### config.mk
export PLATFORM = asap7
export DESIGN_NAME = multi_transfer_seq
export DESIGN_NICKNAME = d
export VERILOG_FILES = /design/src/rtl/mts_pkg.sv /design/src/rtl/mts_prio_enc.sv /design/src/rtl/multi_transfer_seq.sv
export SDC_FILE = /design/constraint.sdc
export NUM_CORES = 1
export LEC_CHECK = 0
export ABC_AREA = 0
export BUFFER_PORTS_ARGS = -buffer_cell BUFx2_ASAP7_75t_R
export CAP_MARGIN = 20
export CORE_MARGIN = 1
export CORE_UTILIZATION = 30
export CORNER = TC
export CTS_BUF_LIST = BUFx4_ASAP7_75t_R BUFx8_ASAP7_75t_R
export DETAILED_ROUTE_END_ITERATION = 16
export PLACE_DENSITY = 0.56
export SYNTH_ARGS = -nofsm -noshare
export SYNTH_HDL_FRONTEND = slang
export SYNTH_SLANG_ARGS = --single-unit
### constraint.sdc
# times in ps, capacitances in fF
create_clock -name clk -period 1360 [get_ports clk]
set_input_delay 136 -clock clk [delete_from_list [all_inputs] [get_ports clk]]
set_output_delay 136 -clock clk [all_outputs]
set_load 10 [all_outputs]
### src/rtl/mts_pkg.sv
// Shared definitions for the load/store-multiple sequencer: FSM state encoding.
package mts_pkg;

    typedef logic [1:0] state_t;

    localparam state_t ST_IDLE  = 2'd0;
    localparam state_t ST_ISSUE = 2'd1;
    localparam state_t ST_DONE  = 2'd2;

endpackage

### src/rtl/mts_prio_enc.sv
// Combinational set-bit finder: lowest set bit when ascending, highest when descending.
module mts_prio_enc #(
    parameter int NREGS = 8,
    parameter int IW    = $clog2(NREGS)
) (
    input  logic [NREGS-1:0] mask,
    input  logic             desc,
    output logic [IW-1:0]    idx,
    output logic             any
);

    // NOTE: every always_comb output gets a default first so no path can infer a latch.
    always_comb begin
        idx = '0;
        if (desc) begin
            // The last match wins, so scan upward to land on the highest set bit.
            for (int i = 0; i < NREGS; i++) begin
                if (mask[i]) idx = IW'(i);
            end
        end else begin
            for (int i = NREGS - 1; i >= 0; i--) begin
                if (mask[i]) idx = IW'(i);
            end
        end
    end

    assign any = |mask;

endmodule

### src/rtl/multi_transfer_seq.sv
// Load/store-multiple sequencer: walks a register mask, moving one register per
// memory req/ack handshake, ascending or descending from a base address.
module multi_transfer_seq
    import mts_pkg::*;
#(
    parameter int NREGS = 8,
    parameter int AW    = 16,
    parameter int DW    = 16,
    parameter int IW    = $clog2(NREGS)
) (
    input  logic             clk,
    input  logic             proc_rst,
    input  logic             start,
    input  logic             is_store,
    input  logic             desc,
    input  logic [NREGS-1:0] mask,
    input  logic [AW-1:0]    base_addr,
    output logic             busy,
    output logic             done,
    output logic [IW:0]      count,
    output logic [AW-1:0]    final_addr,
    output logic             mem_req,
    output logic             mem_we,
    output logic [AW-1:0]    mem_addr,
    output logic [DW-1:0]    mem_wdata,
    input  logic             mem_ack,
    input  logic [DW-1:0]    mem_rdata,
    output logic [IW-1:0]    rf_raddr,
    input  logic [DW-1:0]    rf_rdata,
    output logic             rf_we,
    output logic [IW-1:0]    rf_waddr,
    output logic [DW-1:0]    rf_wdata
);

    state_t           state;
    logic [NREGS-1:0] rem_mask;
    logic [NREGS-1:0] mask_clr;
    logic [AW-1:0]    addr;
    logic [AW-1:0]    addr_step;
    logic             store_q;
    logic             desc_q;
    logic [IW-1:0]    idx;
    logic             any;

    mts_prio_enc #(.NREGS(NREGS), .IW(IW)) u_prio_enc (
        .mask (rem_mask),
        .desc (desc_q),
        .idx  (idx),
        .any  (any)
    );

    always_comb begin
        mask_clr      = rem_mask;
        mask_clr[idx] = 1'b0;
    end

    assign addr_step = desc_q ? addr - AW'(1) : addr + AW'(1);

    // Request outputs are gated by state so an asynchronous reset zeroes them at once.
    assign mem_req    = (state == ST_ISSUE) && any;
    assign mem_we     = mem_req && store_q;
    assign mem_addr   = mem_req ? addr : '0;
    assign mem_wdata  = mem_req ? rf_rdata : '0;
    assign rf_raddr   = mem_req ? idx : '0;
    assign busy       = (state == ST_ISSUE) || (state == ST_DONE);
    assign done       = (state == ST_DONE);
    // The address register stops moving after the last ack, so it is the end address.
    assign final_addr = addr;

    // NOTE: sequential state uses non-blocking assignments only, so every register
    // samples pre-edge values regardless of statement order.
    always_ff @(posedge clk or negedge proc_rst) begin
        if (!proc_rst) begin
            state    <= ST_IDLE;
            rem_mask <= '0;
            addr     <= '0;
            store_q  <= 1'b0;
            desc_q   <= 1'b0;
            count    <= '0;
            rf_we    <= 1'b0;
            rf_waddr <= '0;
            rf_wdata <= '0;
        end else begin
            rf_we <= 1'b0;
            case (state)
                ST_IDLE: begin
                    if (start) begin
                        rem_mask <= mask;
                        addr     <= base_addr;
                        store_q  <= is_store;
                        desc_q   <= desc;
                        count    <= '0;
                        state    <= (|mask) ? ST_ISSUE : ST_DONE;
                    end
                end
                ST_ISSUE: begin
                    if (mem_req && mem_ack) begin
                        rem_mask <= mask_clr;
                        addr     <= addr_step;
                        count    <= count + (IW + 1)'(1);
                        if (!store_q) begin
                            rf_we    <= 1'b1;
                            rf_waddr <= idx;
                            rf_wdata <= mem_rdata;
                        end
                        if (!(|mask_clr)) state <= ST_DONE;
                    end
                end
                ST_DONE: state <= ST_IDLE;
                default: state <= ST_IDLE;
            endcase
        end
    end

endmodule

==> key figures, run 1 <==
Worst setup path
  – Slowest Stage Delay on Critical Path: 142 ps
  – CP max FO: 25
  – Arrival @ worst endpoint: 554 ps
  – CP cell instances: INVx2, NAND2x1, AOI21x1, BUFx6f, BUFx6f, AND2x2, BUFx2
  – Most frequent CP cell: BUFx6f
  – Worst EP required: 1224 ps
  – Worst setup EP type: output port
  – Startpoint Class: register
  – Slowest-stage cell, CP: DFFASRHQNx1
  – WS Path Type: reg -> out
  – Critical path's top delay family: buffers and inverters
  – Worst Path Buf+Inv: 4

Timing
  – Worst slew pin tran: 241 ps
  – Final period util: 0.507
  – Setup violators final: 0
  – Final count of pins violating max slew: 0
  – Slew margin rel.: 0.247
  – RSZ-0062 raised after global routing: false
  – Fin Setup TNS: 0 ps
  – Clock Skews: 5.18 ps
  – Endpoints failing hold: 0
  – Final min period: 690 ps
  – F_max: 1.45 GHz

Layout
  – Commonest non-fill, non-tap cell in the layout: BUFx2
  – Layout area overhead: 27.2%
  – Antenna cells: 0
  – Nets: 661
  – Final instance area: 68.0 sq um
  – Share of layout cells above drive strength 1: 0.404
  – Most frequent cells in the layout: BUFx2, INVx1, DFFASRHQNx1, TIEHIx1, AO21x1

Pwr
  – Worst vdd ir: 1.19 mV
  – Lkg Pwr: 45.3 nW
  – P per Cell Area: 7710 mW/mm^2

Drt
  – Routed len/inst: 2.03 um
  – Drt first pass iters: 4
  – Highest metal used: M5
  – Drt first-iter violations: 150
  – DR WL M3: 636 um
  – Post-DRT Antenna Nets: 0
  – Vias per cell: 6.65
  – M4 WL: 177 um
  – Vias: 4638
  – DRC Markers: 0
  – Final wirelength: 1410 um
  – M2 Wirelength: 541 um

Clock tree
  – Hold-fix buffers, CTS: 0
  – Post-CTS Setup Inserts: 0
  – Root Buffer: BUFx4
  – CTS tree: built
  – # resized after CTS: 0
  – Worst-Skew Late Latency: 63 ps
  – H-tree Lvls: 2
  – Clock sink count: 52
  – Reg clk slew, reported paths: 32 ps
  – TritonCTS Buffers: 5
  – CTS max path bufs: 2

Yosys
  – Post-synthesis simple-gate area fraction: 0.235
  – Post-Synthesis Cell Area: 53.4 sq um
  – Synth Instances: 425
  – Seq/Total Area, Yosys: 0.369
  – #FFs+latches synth: 52
  – Main combinational cell family by area after synthesis: compound AO/OA/AOI/OAI gates
  – Post-synthesis adder-cell area fraction: 0.00382
  – YS warnings: 1
  – Xor and xnor area share after synthesis: 0.0330
  – Post-synthesis compound-gate area fraction: 0.266
  – Post-synthesis cell type count: 33
  – Syn avg cell area: 0.126 sq um

Die
  – IO Count: 141
  – Die H: 15.3 um
  – Core Rows: 49
  – Core ar.: 176 sq um
  – Initial core utilization: 0.304
  – Die width: 15.3 um
  – Die ar.: 235 sq um

Place
  – Post-DP HPWL: 1070 um
  – Port Buffers: 140
  – Final RePlAce weighted congestion: 0.553
  – Area after DPL: 66.9 sq um

Run
  – Max-Cap Viols: 0

Global route
  – First-pass GRT wire length: 2150 um
  – GRT Total Usage: 0.0718
  – Number of global-route vias before repair: 4294
  – Largest net degree at the start of global routing: 53
  – Gr ovfl total: 0

Min path
  – Hold Path Class: reg -> reg

Outcome
  – Status: finished clean
final timing paths:
check | start | endpoint | slack, ps | cells after the start
min in group asynchronous | proc_rst | final_addr[12] | 117 | 1
max in group asynchronous | proc_rst | rem_mask[5] | 1195 | 1
worst min register to register | count[3] | count[3] | 55 | 1
worst max register to register | state[0] | final_addr[1] | 715 | 8
worst min-delay path | count[3] | count[3] | 55 | 1
worst max-delay path | state[0] | rf_raddr[1] | 670 | 7
cell type report:
type	count	area, sq um
tie	52	2.27
clock inverter	3	0.525
inverter	63	2.77
tap	98	2.86
sequential	52	19.7
clock buffer	5	0.510
fill	935	108
multi-input combinational	281	28.7
timing repair buffer	143	10.6
synth_stat cells (all sizes together):
library cell,number,area (sq um)
AND2,47,4.11
AND3,10,0.875
AND4,9,0.919
AND5,1,0.117
AO21,48,4.20
AO22,3,0.394
AO221,4,0.583
AO32,12,1.40
AOI21,11,1.28
AOI211,1,0.175
AOI22,8,1.17
BUF,28,2.16
DFFASRHQN,52,19.7
FA,1,0.204
INV,63,2.77
NAND2,16,1.40
NOR2,28,2.45
NOR3,1,0.160
OA21,22,2.25
OA211,3,0.350
OA31,2,0.437
OA33,1,0.146
OAI21,12,1.40
OAI22,3,0.437
OR2,4,0.350
OR3,13,1.14
OR4,10,1.02
TIEHI,1,0.0437
XNOR2,9,1.44
XOR2,2,0.321
kinds of logic after synthesis:
group / count (synthesis)
AOI/OAI and AO/OA: 130
and+or+nand+nor: 139
other: 1
DFF: 52
xor gates and xnor gates: 11
buffers and inverters: 91
adders and majority gates: 1
layer usage:
metal / global-route usage / up-vias
M5: 0.0211 / 0
M7: 0 / -
M1: - / 1724
M6: 0 / 0
M4: 0.0336 / 61
M2: 0.159 / 2529
M3: 0.139 / 324
through the flow:
| step | worst slack (ps) | total power [W] | cells | util | hold WS, ps |
|---|---|---|---|---|---|
| floorplan | 885 | 0.000438 | 476 | - | 54.8 |
| global placement | 681 | 0.000496 | 687 | 0.379 | 56.4 |
| detailed placement | 730 | 0.000501 | 689 | 0.381 | 56.7 |
| CTS | 669 | 0.000526 | 697 | 0.387 | 55.0 |
| global route | 645 | 0.000542 | 697 | 0.387 | 57.3 |
| finish | 670 | 0.000524 | 697 | 0.387 | 54.7 |
registers in the layout, summed over array words and instances (netlist names):
register and flops:
rf_waddr 3, store_q 1, rem_mask 8, final_addr 16
rf_we 1, state 2, rf_wdata 16, desc_q 1
count 4
power breakdown:
part	switching [W]	total [W]	internal, W	leakage, nW
Clock	0.0000170	0.0000252	0.00000819	0.995
Combinational	0.000252	0.000391	0.000140	35.2
Sequential	0.0000317	0.000108	0.0000759	9.15
Total	0.000300	0.000524	0.000224	45.3
Power figures use the tool's default switching activity.
==> inputs of run 2 (changes only) <==
- ABC_AREA: 0 -> 1
- PLACE_DENSITY: 0.56 -> 0.57
- clock period: 1360 -> 570 ps (I/O delays scaled with it)
==> run 2 against run 1 <==
Against the previous run: via count rose by 1.6%; routed wire length is 1.1% higher; combinational power increased to 2.7 times the previous value; global-route usage is 0.45 points lower; clock skew increased by 0.50 ps.
==> key figures, run 2 <==
Outcome
  – Status: finished clean

Die
  – Die H: 16.0 um
  – Core ar.: 192 sq um
  – Die width: 16.0 um
  – Die ar.: 255 sq um
  – IO Count: 141
  – Core Rows: 51
  – Initial core utilization: 0.306

Yosys
  – Post-Synthesis Cell Area: 58.7 sq um
  – Cell taking the most area after synthesis: DFFASRHQNx1
  – Seq/Total Area, Yosys: 0.336
  – Synth Instances: 482
  – Count leader, synth: INVx1
  – Syn avg cell area: 0.122 sq um
  – Ys async rst share: 1.00
  – #FFs+latches synth: 52
  – Synth top cells by count: INVx1, DFFASRHQNx1, AO21x1
  – Post-synthesis cell type count: 32
  – Synth Flop Type: DFFASRHQNx1
  – Share of the synthesized area in the top cell type: 0.336
  – YS warnings: 1
  – Area contributors post-synth: DFFASRHQNx1, OAI21x1, AO21x1

Worst setup path
  – Worst reg2reg endpoint: count[1]
  – Reg2Reg Depth: 9
  – Arrival @ worst endpoint: 508 ps
  – Worst EP required: 616 ps
  – WS Path Type: reg -> reg
  – Worst R2R Setup Slack: 108 ps
  – FF-to-FF Start: state[0]
  – CP max FO: 31
  – Worst setup EP type: register
  – Crit path to: count[1]
  – Worst Setup SP: state[0]
  – Slowest-stage cell, CP: DFFASRHQNx1
  – CP cell instances: NOR2x1, INVx2, AOI21x1, NAND2x2, AO21x2, INVx3, AND2x2, INVx1, AND3x2
  – Startpoint Class: register
  – Slowest Stage Delay on Critical Path: 109 ps

Clock tree
  – Root Buffer: BUFx4
  – H-tree Lvls: 2
  – TritonCTS Buffers: 5
  – Reg clk slew, reported paths: 34 ps
  – CTS tree: built
  – Clock sink count: 52
  – # resized after CTS: 0
  – Worst-Skew Late Latency: 63 ps
  – Post-CTS Setup Inserts: 0
  – Hold-fix buffers, CTS: 0
  – CTS max path bufs: 2

Drt
  – Final wirelength: 1430 um
  – Drt first-iter violations: 78
  – Vias per cell: 6.18
  – Vias: 4712
  – Routed len/inst: 1.87 um
  – DRC Markers: 0
  – Drt first pass iters: 4
  – Post-DRT Antenna Nets: 0

Global route
  – Number of global-route vias before repair: 4388
  – Most Crowded Layer GR: M2
  – GR Util M3: 0.122
  – First-pass GRT wire length: 2250 um
  – M4 Usage GRT: 0.0222
  – GRT Total Usage: 0.0673
  – Largest net degree at the start of global routing: 53
  – M2 Resource Use GR: 0.167
  – Gr ovfl total: 0

Pwr
  – Reg power frac: 0.177
  – Switching part of the total power: 0.572
  – P per Cell Area: 18900 mW/mm^2
  – Combinational power share: 0.780
  – Lkg Pwr: 49.4 nW
  – NetSw: 0.000786 W
  – Cell Int Power: 0.000588 W
  – Design Power: 0.00137 W
  – Worst vdd ir: 3.63 mV
  – Clk network pwr share: 0.043

Run
  – Max-Cap Viols: 0

Layout
  – Commonest non-fill, non-tap cell in the layout: BUFx2
  – Share of layout cells above drive strength 1: 0.407
  – # fillers: 988
  – Layout area overhead: 24.2%
  – Nets: 723
  – Antenna cells: 0
  – Most frequent cells in the layout: BUFx2, INVx1, DFFASRHQNx1, TIEHIx1, AO21x1

Place
  – Post-DP HPWL: 1100 um
  – Final RePlAce weighted congestion: 0.572
  – Port Buffers: 140

Timing
  – F_max: 2.16 GHz
  – Clock Skews: 5.68 ps
  – Worst slew pin tran: 245 ps
  – Setup violators final: 0
  – RSZ-0062 raised after global routing: false
  – Final period util: 0.811
  – Fin Setup TNS: 0 ps
  – Endpoints failing hold: 0
  – Slew margin rel.: 0.236
  – Final min period: 462 ps
  – Final count of pins violating max slew: 0

Min path
  – Hold Path Class: in -> reg
run 2: cell types whose count changed in the layout (fill, tap and decap cells not counted), sizes merged, moves of 4 or more:
cell	previous run	this run
AND4	9	2
AO221	4	0
NAND2	16	42
NOR2	28	36
INV	65	87
OR4	10	0
AO21	48	53
AOI21	11	16
AO32	12	1
XOR2	2	13
AOI22	8	0
OR3	13	6
OAI21	12	47
run 2: final cells by class:
class	count	area [sq um]	area share
multi-input cells	320	32.7	0.449
flip-flops and latches	52	19.7	0.271
tie cells	52	2.27	0.0312
inverters	84	3.73	0.0512
clock inverters	3	0.277	0.00380
well taps	102	2.97	0.0408
clock buffers	5	0.510	0.00700
repair buffers	145	10.6	0.146
run 2: critical path: cells and delay by family (launching register included):
family	cells	cell delay (ps)
DFF	1	109
and+or+nand+nor	4	126
AOI/OAI and AO/OA	2	87
buffers and inverters	3	110
run 2: kinds of logic after synthesis:
family | synth area share
XOR/XNOR | 0.0629
AO/OA/AOI/OAI | 0.265
flip-flops | 0.336
buffers and inverters | 0.105
AND/OR/NAND/NOR | 0.226
adder cells (fa/ha/maj) | 0.00348
other | 0.000746
run 2: power by group through the flow:
stage	logic [W]	registers (W)	clock network, W
3_5_place_dp	0.00107	0.000247	0
6_report	0.00107	0.000244	0.0000589
5_1_grt	0.00111	0.000248	0.0000640
3_3_place_gp	0.00107	0.000246	0
4_1_cts	0.00108	0.000244	0.0000608
2_1_floorplan	0.000962	0.000227	0
run 2: per-layer routing:
layer | wire length [um] | vias up | share of wire
M1 | - | 1817 | -
M2 | 614 | 2529 | 0.43
M3 | 633 | 302 | 0.44
M4 | 136 | 64 | 0.095
M5 | 46 | 0 | 0.032
M6 | 0 | 0 | 0
M7 | 0 | - | 0
run 2: per-stage QoR:
step | area, sq um | util | setup WS [ps] | std cells | hold WS [ps]
global placement | 72.1 | 0.376 | 130 | 755 | 62.2
floorplan | 60.9 | - | 187 | 533 | 35.8
detailed placement | 72.1 | 0.376 | 118 | 755 | 62.3
CTS | 72.9 | 0.380 | 113 | 763 | 7.72
global route | 72.9 | 0.380 | 90.8 | 763 | 5.53
finish | 72.9 | 0.380 | 108 | 763 | 12.1
run 2: how the worst min path moves through the flow:
stage          slack (ps)       endpoint  cells past startpoint          start
6_report               12    rf_wdata[9]                      2   mem_rdata[9]
5_1_grt                 6    rf_wdata[6]                      2   mem_rdata[6]
4_1_cts                 8    rf_wdata[9]                      2   mem_rdata[9]
3_5_place_dp           62  final_addr[8]                      1  final_addr[8]
3_3_place_gp           62  final_addr[7]                      1  final_addr[7]
2_1_floorplan          36       count[0]                      0       proc_rst
==> inputs of run 3 (changes only) <==
- ABC_AREA: 1 -> 0
- PLACE_DENSITY: 0.57 -> 0.56
- clock period: 570 -> 430 ps (I/O delays scaled with it)
==> run 3 against run 2 <==
Against the previous run: utilization increased by 2.1 points; sequential cell count did not move; worst setup slack worse by 71 ps; cell area down 3.4%; clock skew decreased by 1.1 ps; sequential share of layout area increased by 0.96 points; worst hold slack worse by 10 ps; critical path type is now reg -> out; clock power is 33% higher; non-clock buffer count grew 33; die area decreased by 7.8%; critical endpoint is now mem_wdata[1]; final cell count down 4.1%; largest cell class unchanged; critical path depth decreased by 4.
==> key figures, run 3 (synthesis results as in run 1) <==
Timing
  – Setup violators final: 0
  – Slew margin rel.: 0.258
  – Endpoints failing hold: 0
  – Final min period: 393 ps
  – Final count of pins violating max slew: 0
  – Worst slew pin tran: 237 ps
  – Hold slack: 2.04 ps
  – F_max: 2.54 GHz
  – Final period util: 0.915
  – Clock Skews: 4.55 ps
  – RSZ-0062 raised after global routing: false

Place
  – Port Buffers: 140
  – Area after DPL: 67.6 sq um
  – Placed cells: 697
  – Post-DP HPWL: 1050 um
  – Final RePlAce weighted congestion: 0.543

Worst setup path
  – Slowest Stage Delay on Critical Path: 88 ps
  – Critical path's top delay family: simple AND/OR/NAND/NOR gates
  – Worst Path Buf+Inv: 2
  – Worst setup EP type: output port
  – Arrival @ worst endpoint: 350 ps
  – CP max FO: 38
  – CP Depth: 5
  – Slowest-stage cell, CP: DFFASRHQNx1
  – Worst EP required: 387 ps
  – CP cell instances: AND4x1, AOI21x1, BUFx3, AND2x2, BUFx2
  – WS Path Type: reg -> out
  – Reg2Reg Depth: 10
  – Startpoint Class: register

Drt
  – DRC Markers: 0
  – Vias: 4764
  – Drt first pass iters: 5
  – Final wirelength: 1420 um
  – Vias per cell: 6.51
  – Routed len/inst: 1.94 um
  – Drt first-iter violations: 124
  – Post-DRT Antenna Nets: 0

Global route
  – First-pass GRT wire length: 2180 um
  – GRT Total Usage: 0.0730
  – Largest net degree at the start of global routing: 53
  – Number of global-route vias before repair: 4343
  – Gr ovfl total: 0

Outcome
  – Status: finished clean

Pwr
  – P per Cell Area: 23800 mW/mm^2
  – Worst vdd ir: 4.29 mV
  – Design Power: 0.00167 W
  – Lkg Pwr: 47.9 nW

Clock tree
  – CTS max path bufs: 2
  – # resized after CTS: 0
  – Reg clk slew, reported paths: 32 ps
  – H-tree Lvls: 2
  – Clock sink count: 52
  – TritonCTS Buffers: 5
  – CTS tree: built
  – Worst-Skew Late Latency: 61 ps
  – Root Buffer: BUFx4

Layout
  – Layout area overhead: 31.7%
  – Utilization after layout: 0.400
  – Most frequent cells in the layout: BUFx2, INVx1, DFFASRHQNx1, TIEHIx1, AO21x1
  – Antenna cells: 0
  – Commonest non-fill, non-tap cell in the layout: BUFx2
  – Final non-filler cell total: 732
  – Share of layout cells above drive strength 1: 0.442
  – Nets: 696
  – Final instance area: 70.3 sq um

Die
  – IO Count: 141
  – Die width: 15.3 um
  – Die H: 15.3 um
  – Die ar.: 235 sq um
  – Core Rows: 49
  – Initial core utilization: 0.304
  – Core ar.: 176 sq um

Run
  – Max-Cap Viols: 0

Min path
  – Hold Path Class: in -> reg
  – WHS Path Cells: 2
==> run 3: final cells by class <==
cell class,instances,area (sq um)
fillers,898,105
multi-input cells,281,28.7
flip-flops and latches,52,19.7
repair buffers,178,13.1
well taps,98,2.86
inverters,63,2.84
tie cells,52,2.27
clock buffers,6,0.612
clock inverters,2,0.190
==> run 3: power by group <==
group	switching (W)	internal [W]	leakage, nW
clock	0.0000506	0.0000281	0.946
combinational	0.000820	0.000450	37.8
sequential	0.0000833	0.000240	9.15
total	0.000954	0.000718	47.9
==> run 3: what timing repair did <==
action,in CTS,in global routing
hold buffers,24,3
setup buffers,0,0
endpoints found under the hold margin,24,3
==> run 3: path summary, 6_finish.rpt <==
path	startpoint	endpoint	slack [ps]
min in group asynchronous	proc_rst	rf_wdata[5]	23
hold reg to reg	count[3]	count[3]	55
setup reg to reg	final_addr[1]	final_addr[14]	38
setup / recovery	rem_mask[6]	mem_wdata[1]	37
hold / removal	mask[5]	rem_mask[5]	2
max in group asynchronous	proc_rst	rem_mask[2]	361
==> run 3: per-layer routing <==
metal  vias up  global-route usage  wire length, um  part of all wire
M2        2601               0.171              556              0.39
M6           0                   0                0                 0
M1        1794                   -                -                 -
M4          74              0.0245              148              0.10
M7           -                   0                0                 0
M3         295               0.138              659              0.46
M5           0              0.0239               57             0.040
==> run 3: metrics by stage <==
step                      setup TNS [ps]  worst slack (ps)
after floorplan                   -0.759            -0.759
after global placement                 0              50.1
after detailed placement               0              41.3
after CTS                              0              39.8
after global routing                   0              21.8
final                                  0              36.7
